<file path="config.mk">
export PLATFORM = ihp-sg13g2
export DESIGN_NAME = periph_multi_bridge
export DESIGN_NICKNAME = d
export VERILOG_FILES = /design/src/rtl/periph_bridge_pkg.sv /design/src/rtl/periph_rr_arb.sv /design/src/rtl/periph_multi_bridge.sv
export SDC_FILE = /design/constraint.sdc
export NUM_CORES = 1
export LEC_CHECK = 0
export ABC_AREA = 1
export BUFFER_PORTS_ARGS = -buffer_cell sg13g2_buf_2
export CORE_MARGIN = 20
export CORE_UTILIZATION = 36
export CTS_CLUSTER_DIAMETER = 200
export CTS_CLUSTER_SIZE = 4
export DETAILED_ROUTE_END_ITERATION = 8
export SETUP_SLACK_MARGIN = 0.15
export SYNTH_ARGS = -nofsm -noshare
export SYNTH_HDL_FRONTEND = slang
export SYNTH_SLANG_ARGS = --single-unit
</file>
<file path="constraint.sdc">
create_clock -name clk_i -period 5.4 [get_ports clk_i]
set_input_delay 0.81 -clock clk_i [delete_from_list [all_inputs] [get_ports clk_i]]
set_output_delay 0.81 -clock clk_i [all_outputs]
set_load 0.005 [all_outputs]
</file>
<file path="src/rtl/periph_bridge_pkg.sv">
// Shared types for the multi-master OBI to reg-bus bridge.
package periph_bridge_pkg;

  typedef enum logic [1:0] {
    IDLE   = 2'd0,
    ACCESS = 2'd1,
    RESP   = 2'd2
  } state_e;

  localparam int DEFAULT_TIMEOUT = 255;
  localparam int RULE_AW         = 32;

  // One address window; the system concatenates these into rule_base_i / rule_end_i.
  typedef struct packed {
    logic [RULE_AW-1:0] base;
    logic [RULE_AW-1:0] end_addr;
  } rule_t;

endpackage

</file>
<file path="src/rtl/periph_rr_arb.sv">
// Combinational round-robin arbiter: first requester strictly after ptr_i wins.
module periph_rr_arb #(
  parameter int N  = 3,
  parameter int IW = (N > 1) ? $clog2(N) : 1
) (
  input  logic [N-1:0]  req_i,
  input  logic [IW-1:0] ptr_i,
  output logic [N-1:0]  gnt_o,
  output logic [IW-1:0] idx_o,
  output logic          any_o
);

  // Scan offsets from farthest to nearest so the nearest requester overwrites last.
  always_comb begin
    int k;
    gnt_o = '0;
    idx_o = '0;
    any_o = 1'b0;
    k     = 0;
    for (int off = N; off >= 1; off--) begin
      k = (int'(ptr_i) + off) % N;
      if (req_i[k]) begin
        idx_o = IW'(k);
        any_o = 1'b1;
      end
    end
    if (any_o) gnt_o[idx_o] = 1'b1;
  end

endmodule

</file>
<file path="src/rtl/periph_multi_bridge.sv">
// Multi-master OBI to reg-bus bridge with range decode, timeout and error response.
module periph_multi_bridge
  import periph_bridge_pkg::*;
#(
  parameter int NMASTERS = 3,
  parameter int NPERIPH  = 4,
  parameter int AW       = 32,
  parameter int DW       = 32,
  parameter int TIMEOUT  = DEFAULT_TIMEOUT
) (
  input  logic                   clk_i,
  input  logic                   rst_i,
  input  logic [NMASTERS-1:0]    m_req_i,
  input  logic [NMASTERS*AW-1:0] m_addr_i,
  input  logic [NMASTERS-1:0]    m_we_i,
  input  logic [NMASTERS*DW/8-1:0] m_be_i,
  input  logic [NMASTERS*DW-1:0] m_wdata_i,
  output logic [NMASTERS-1:0]    m_gnt_o,
  output logic [NMASTERS-1:0]    m_rvalid_o,
  output logic [DW-1:0]          m_rdata_o,
  output logic                   m_err_o,
  input  logic [NPERIPH*AW-1:0]  rule_base_i,
  input  logic [NPERIPH*AW-1:0]  rule_end_i,
  output logic [NPERIPH-1:0]     p_valid_o,
  output logic [AW-1:0]          p_addr_o,
  output logic                   p_write_o,
  output logic [DW-1:0]          p_wdata_o,
  output logic [DW/8-1:0]        p_wstrb_o,
  input  logic [NPERIPH*DW-1:0]  p_rdata_i,
  input  logic [NPERIPH-1:0]     p_ready_i,
  input  logic [NPERIPH-1:0]     p_error_i
);

  localparam int MW = (NMASTERS > 1) ? $clog2(NMASTERS) : 1;
  localparam int PW = (NPERIPH > 1) ? $clog2(NPERIPH) : 1;
  localparam int BW = DW / 8;
  localparam int CW = (TIMEOUT > 1) ? $clog2(TIMEOUT + 1) : 1;

  state_e               state_q, state_d;
  logic [MW-1:0]        ptr_q, ptr_d;     // also the owner of the in-flight transaction
  logic [PW-1:0]        sel_q, sel_d;
  logic [AW-1:0]        addr_q, addr_d;
  logic                 we_q, we_d;
  logic [BW-1:0]        be_q, be_d;
  logic [DW-1:0]        wdata_q, wdata_d;
  logic [CW-1:0]        cnt_q, cnt_d;
  logic [NPERIPH-1:0]   p_valid_q, p_valid_d;
  logic [NMASTERS-1:0]  rvalid_q, rvalid_d;
  logic [DW-1:0]        rdata_q, rdata_d;
  logic                 err_q, err_d;

  logic [NMASTERS-1:0]  arb_gnt;
  logic [MW-1:0]        arb_idx;
  logic                 arb_any;

  logic [AW-1:0]        g_addr;
  logic                 g_we;
  logic [BW-1:0]        g_be;
  logic [DW-1:0]        g_wdata;
  logic                 hit;
  logic [PW-1:0]        hit_idx;

  periph_rr_arb #(.N(NMASTERS), .IW(MW)) u_arb (
    .req_i (m_req_i),
    .ptr_i (ptr_q),
    .gnt_o (arb_gnt),
    .idx_o (arb_idx),
    .any_o (arb_any)
  );

  // Select the winning master's request fields.
  always_comb begin
    int gi;
    gi      = int'(arb_idx);
    g_addr  = m_addr_i[gi*AW +: AW];
    g_we    = m_we_i[gi];
    g_be    = m_be_i[gi*BW +: BW];
    g_wdata = m_wdata_i[gi*DW +: DW];
  end

  // Range decode; disabled rules (end <= base) never hit, lowest index wins.
  always_comb begin
    logic [AW-1:0] rb, re;
    hit     = 1'b0;
    hit_idx = '0;
    rb      = '0;
    re      = '0;
    for (int i = NPERIPH - 1; i >= 0; i--) begin
      rb = rule_base_i[i*AW +: AW];
      re = rule_end_i[i*AW +: AW];
      if (re > rb && g_addr >= rb && g_addr < re) begin
        hit     = 1'b1;
        hit_idx = PW'(i);
      end
    end
  end

  // Next-state logic for the IDLE -> ACCESS -> RESP transaction sequence.
  always_comb begin
    int si;
    si        = int'(sel_q);
    state_d   = state_q;
    ptr_d     = ptr_q;
    sel_d     = sel_q;
    addr_d    = addr_q;
    we_d      = we_q;
    be_d      = be_q;
    wdata_d   = wdata_q;
    cnt_d     = cnt_q;
    p_valid_d = p_valid_q;
    rvalid_d  = '0;
    rdata_d   = '0;
    err_d     = 1'b0;
    case (state_q)
      IDLE: begin
        if (arb_any) begin
          ptr_d   = arb_idx;
          addr_d  = g_addr;
          we_d    = g_we;
          be_d    = g_be;
          wdata_d = g_wdata;
          if (hit) begin
            sel_d              = hit_idx;
            p_valid_d          = '0;
            p_valid_d[hit_idx] = 1'b1;
            state_d            = ACCESS;
          end else begin
            rvalid_d = arb_gnt;
            err_d    = 1'b1;
            state_d  = RESP;
          end
        end
      end
      ACCESS: begin
        if (p_ready_i[si]) begin
          p_valid_d       = '0;
          cnt_d           = '0;
          rdata_d         = we_q ? '0 : p_rdata_i[si*DW +: DW];
          err_d           = p_error_i[si];
          rvalid_d[ptr_q] = 1'b1;
          state_d         = RESP;
        end else if (cnt_q == CW'(TIMEOUT - 1)) begin
          p_valid_d       = '0;
          cnt_d           = '0;
          err_d           = 1'b1;
          rvalid_d[ptr_q] = 1'b1;
          state_d         = RESP;
        end else begin
          cnt_d = cnt_q + CW'(1);
        end
      end
      RESP:    state_d = IDLE;
      default: state_d = IDLE;
    endcase
  end

  // State registers; reset drops any in-flight transaction silently.
  always_ff @(posedge clk_i) begin
    if (rst_i) begin
      state_q   <= IDLE;
      ptr_q     <= MW'(NMASTERS - 1);
      sel_q     <= '0;
      addr_q    <= '0;
      we_q      <= 1'b0;
      be_q      <= '0;
      wdata_q   <= '0;
      cnt_q     <= '0;
      p_valid_q <= '0;
      rvalid_q  <= '0;
      rdata_q   <= '0;
      err_q     <= 1'b0;
    end else begin
      state_q   <= state_d;
      ptr_q     <= ptr_d;
      sel_q     <= sel_d;
      addr_q    <= addr_d;
      we_q      <= we_d;
      be_q      <= be_d;
      wdata_q   <= wdata_d;
      cnt_q     <= cnt_d;
      p_valid_q <= p_valid_d;
      rvalid_q  <= rvalid_d;
      rdata_q   <= rdata_d;
      err_q     <= err_d;
    end
  end

  // Grant is combinational in IDLE; held off while reset is asserted.
  assign m_gnt_o    = (state_q == IDLE && !rst_i) ? arb_gnt : '0;
  assign m_rvalid_o = rvalid_q;
  assign m_rdata_o  = rdata_q;
  assign m_err_o    = err_q;
  assign p_valid_o  = p_valid_q;
  assign p_addr_o   = addr_q;
  assign p_write_o  = we_q;
  assign p_wdata_o  = wdata_q;
  assign p_wstrb_o  = we_q ? be_q : '0;

endmodule

</file>
Word-level counts from Yosys, hierarchy flattened:

Cells that the tools add are included.
Widths: inputs -> output; s select.

* flip-flop bits (word level): 123
* input port bits: 604
* logic and storage cells: 133

* equality and inequality tests: 5
* divide/modulo/power cells: 3
* bitwise logic cells: 2
* reductions and logical operators: 20
* shift-type cells: 4
* add/subtract/negate cells: 4
* $lt $le $gt $ge: 23
* muxes and demuxes: 60

Operator list (count)
* $shiftx 96x8->32: 2
* $ge 32x32->1: 4
* $gt 32x32->1: 4
* $lt 32x32->1: 4
* $shiftx 128x8->32: 1
* $lt 32x4->1 const B: 3
* $mod 32x3->32 const B: 3
* $mux 1: 23
* $mux 2: 11
* $mux 4: 5
* $mux 3: 6
* $mux 8: 2
* $lt 2x3->1 const B: 5
* $bmux 1 s2: 6
* $logic_and 1x1->1: 12
* $shiftx 12x5->4: 1
* $add 8x1->8 const B: 1
* $eq 8x8->1 const B: 1
* $pmux 4 s2: 1
* $add 2x2->3 const B: 2
* $demux 1 s2: 3
* $ge 2x1->1 const B: 3
* $pmux 3 s2: 1
* $ne 2x2->1 const B: 2
* other kinds (13): 15

Depth between registers and ports, before layout:

* depth in word-level cells: 23
* gate-level depth with buffers: 37

By module:

A second synthesis with hierarchy kept.

* cells, all modules: 2649
* area, all modules: 27554.9 µm²

Modules (own cells, without submodules)
* periph_multi_bridge: cells an instance 2623, area an instance 27322.6 µm², instances 1
* periph_rr_arb: cells an instance 26, area an instance 232.2 µm², instances 1

Least setup slack after synthesis:

No wires, ideal clock.

* path kind: input -> register
* start: input m_req_i[0]
* end: register sel_q[0]
* setup slack: 2.530 ns
* stages on the path: 26
* setup time: 0.124 ns
* buffers on the path: 5
* arrival time: 2.745 ns
* cells stage by stage: nand3_1 > nand2_2 > nor2b_2 > nand2_2 > nand2_2 > buf_8 > nor2_2 > buf_8 > buf_16 > nand2b_2 > nand2_2 > buf_8 > nor2_2 > nor4_2 > and3_2 > nor2b_2 > nand3_1 > nand2b_1 > nand2_1 > nor2_2 > inv_2 > nand2_2 > o21ai_1 > buf_4 > and2_1 > nor3_2

* longest elaborated chain between the ends: 15
* elaborated cells on any way between the ends: 41

Ends and longest elaborated chain
* start, declared: line periph_multi_bridge.sv:13 `input logic [NMASTERS-1:0] m_req_i,`
* $bmux 1 s2: line periph_rr_arb.sv:22 `if (req_i[k]) begin`
* $mux 1 (implied by the code) (2 in a row): line periph_rr_arb.sv:22
* $mux 2 (3 in a row): line periph_rr_arb.sv:22
* $shiftx 96x8->32: line periph_multi_bridge.sv:75 `g_addr = m_addr_i[gi*AW +: AW];`
* $ge 32x32->1: line periph_multi_bridge.sv:91 `if (re > rb && g_addr >= rb && g_addr < re) begin`
* $logic_and 1x1->1 (2 in a row): line periph_multi_bridge.sv:91
* $mux 1 (4 in a row): line periph_multi_bridge.sv:91
* $reduce_and 3->1 (no source line)
* end signal, assigned: line periph_multi_bridge.sv:175 `sel_q <= sel_d;`
* end, declared: line periph_multi_bridge.sv:41 `logic [PW-1:0] sel_q, sel_d;`

Parallel ways exist; a longest one is shown, timed or not. The select of a mux whose other input is x is not followed.
A chain may end at the register's enable or synchronous reset.

Worst setup path after layout:

Same ends and word-level chain as after synthesis.

==> summary.md <==
| Metric | Value |
|---|---|
| Status | finished with violations |
| Failing checks | fanout limit |
| Global route overflow | 0 |
| Via Count | 20,900 |
| Crit. End Element | flop |
| Pin count of the biggest net entering global routing | 17 |
| Max-fanout violation count | 1 |
| Num ports | 716 |
| Metal4 wire length | 5.75 mm |
| Syn_area_per_cell | 10.5 um^2 |
| CTS Sinks | 123 |
| Tot GR Track Use | 13.4% |
| Dpl ws | 1170 ps |
| WL Metal3 | 53.2 mm |
| Final Hold Fails | 0 |
| Clk pwr share | 26.9% |
| Post-Syn Instances | 2,650 |
| Worst Path Max Fanout | 8 |
| Vias in the first global route | 20,600 |
| Non-Filler Instances | 3,552 |
| GR peak layer | Metal2 |
| Die area | 101,000 um^2 |
| N_diodes | 0 |
| Relative slew slack | 77.1% |
| Static leakage | 2570 nW |
| First-pass GRT wire length | 152 mm |
| Height of the die | 318 um |
| Port bufs | 715 |
| Setup bufs post-CTS | 0 |
| Peak VDD IR | 5590 uV |
| WP data arrival | 4100 ps |
| DRC | 0 |
| Metal2 Usage GRT | 29.7% |
| Sequential share of the synthesized area | 21.7% |
| Tap Count | 0 |
| Switching pwr | 2.63 mW |
| NumNets Final | 4,153 |
| Final period util | 73.2% |
| Metal2 Wirelength | 48.9 mm |
| CTS Buf Count | 49 |
| Pint | 4.01 mW |
| GRT Metal4 Usage | 0.360% |
| Core ar. | 75,500 um^2 |
| Latest clock arrival within the worst-skew pair | 300 ps |
| Clock-pin slew on the worst setup and hold paths | 20 ps |
| Final clock skew | 14.9 ps |
| Netlist cell types | 39 |
| Sum of negative setup slack | 0 ps |
| Setup WS post-layout | 1440 ps |
| Gpl congestion | 0.661 |
| Cts repair resizes | 0 |
| Number of synthesized register bits | 123 |
| Die X-Extent | 318 um |
| Power density over cell area | 181 nW/um^2 |
| Root Driver | buf_16 |
| Synth warn | 1 |
| Tmin final | 3960 ps |
| Seq pwr share | 26.4% |
| Tightest Hold Check Type | reg2reg |
| Post-Place Cells | 3,498 |
| Sw Ratio | 39.6% |
| Fin. max-slew vios | 0 |
| Synth top area share | 21.7% |
| Crit start category | primary input |
| MaxCap Viol Count | 0 |
| Clock buffer depth | 3 |
| Metal3 track demand over resource | 24.0% |
| CTS tree | built |
| Crit path required time | 5540 ps |
| Initial Utilization | 36.8% |
| Unrepaired setup endpoints after global routing | false |
| WHS | 307 ps |
| DR vias/cell | 5.88 |
| Num rows | 72 |
| Detailed Routing Iterations Pass 1 | 5 |
| Final Setup Violations | 0 |
| Fmax | 0.253 GHz |
| Hold Buf Count CTS | 0 |
| WL final | 108 mm |
| Antenna violations before repair | 0 |
| Share of layout cells above drive strength 1 | 25.5% |
| Post-DP HPWL | 95.1 mm |
| Worst Max-Slew Pin Slew | 573 ps |
| First DRT Iteration DRCs | 1,368 |
| Crit path kind | in2reg |
| Synth Cell Area | 27,800 um^2 |
| Largest area contributor in the netlist | dfrbpq_1 |
| Layout area overhead | 32.0% |
| Routed WL per cell | 30.5 um |
| Top post-synthesis cells by area | dfrbpq_1 (22%), nand2_1 (10%), inv_1 (9.5%) |
| Antenna-violating nets left | 0 |
| H-tree depth | 5 |
| Combinational fraction of design power | 46.7% |
==> cell families after synthesis <==
kind of cell / after synthesis / share of synthesized area, %
compound gates: 707 / 24.9
buf+inv: 651 / 17.0
other cells: 1 / 0.0261
simple gates: 1153 / 35.6
xor+xnor: 15 / 0.784
flops: 123 / 21.7
==> registers in the layout, summed over array words and instances, names as in the netlist <==
signal and cells:
ptr_q 2, sel_q 2, m_rdata_o 32, p_valid_o 4, p_wdata_o 32, cnt_q 8
p_write_o 1, be_q 4, m_err_o 1, m_rvalid_o 3, p_addr_o 32, state_q 2
==> power by group through the flow <==
| stage | clock network (mW) | registers (mW) | logic [mW] |
|---|---|---|---|
| after floorplan | 0 | 1.73 | 2.18 |
| final | 1.78 | 1.75 | 3.10 |
| after detailed placement | 0 | 1.76 | 3.03 |
| after global routing | 1.85 | 1.78 | 3.41 |
| after CTS | 1.80 | 1.76 | 3.05 |
| after global placement | 0 | 1.76 | 3.04 |
==> cells in the mapped netlist (all sizes together) <==
cell type	instances
a21o	5
a21oi	236
a221oi	18
a22oi	186
and2	6
and3	4
buf	133
dfrbpq	123
inv	518
nand2	422
nand2b	124
nand3	98
nand3b	21
nand4	30
nor2	286
nor2b	40
nor3	80
nor4	36
o21ai	262
or2	5
or4	1
tiehi	1
xnor2	14
xor2	1
==> worst max-delay path: stages <==
cell and delay [ps]:
buf_2 70, nand3_1 120, nand3_1 100, buf_1 270, nand3_1 390, buf_1 270, nor2b_1 260, buf_1 200
nor2_2 110, inv_2 90, a22oi_1 70, nand2_1 50, nand2_1 60, nand2_1 40, nand2_1 50, nand2_1 40
nand2_1 60, nand2_1 40, nand2_1 110, nand2b_1 70, nand2_1 160, a21oi_2 110, nor2_2 70, inv_2 60
nand2_2 70, o21ai_1 180, nor2b_1 80, nor3_2 110
==> through the flow <==
step / utilization, % / cell area (um^2) / power (mW)
floorplan: - / 28700 / 3.92
global placement: 45.6 / 34400 / 4.80
detailed placement: 45.6 / 34400 / 4.80
CTS: 48.6 / 36700 / 6.60
global route: 48.6 / 36700 / 7.03
finish: 48.6 / 36700 / 6.64
==> layout by cell type (no fill, tap or decap), types with 16 or more instances in the layout <==
cell / count
o21ai_1: 262
nor2_1: 270
nor2b_1: 33
nand4_1: 30
nor3_2: 16
inv_1: 491
nand3_1: 98
nor4_1: 28
tiehi: 123
buf_16: 49
buf_2: 716
a21oi_1: 226
dfrbpq_1: 123
nand2_2: 38
nor2_2: 16
nor3_1: 64
nand3b_1: 21
inv_2: 16
buf_1: 143
a22oi_1: 186
nand2_1: 384
a221oi_1: 18
nand2b_1: 113
==> per-layer routing <==
metal | vias to the layer above | part of all wire (%)
Metal4 | 18 | 5.3
Metal5 | - | 0.42
Metal3 | 751 | 49
Metal1 | 10400 | -
Metal2 | 9703 | 45
==> final timing paths <==
check	from	slack (ps)	end	depth (start not counted)
setup / recovery	m_req_i[0]	1440	sel_q[0]	28
hold / removal	cnt_q[1]	310	cnt_q[1]	2
hold reg to reg	cnt_q[1]	310	cnt_q[1]	2
setup reg to reg	ptr_q[1]	1740	sel_q[0]	27
==> final cells by class <==
class / instances / area (um^2)
Fill cell: 4987 / 38800
Multi-Input combinational cell: 1875 / 17000
Timing Repair Buffer: 859 / 7530
Sequential cell: 123 / 6030
Inverter: 518 / 2950
Clock buffer: 49 / 2220
Tie cell: 123 / 893
Clock inverter: 5 / 27.2
No activity file was read; power rests on OpenSTA's default activity.
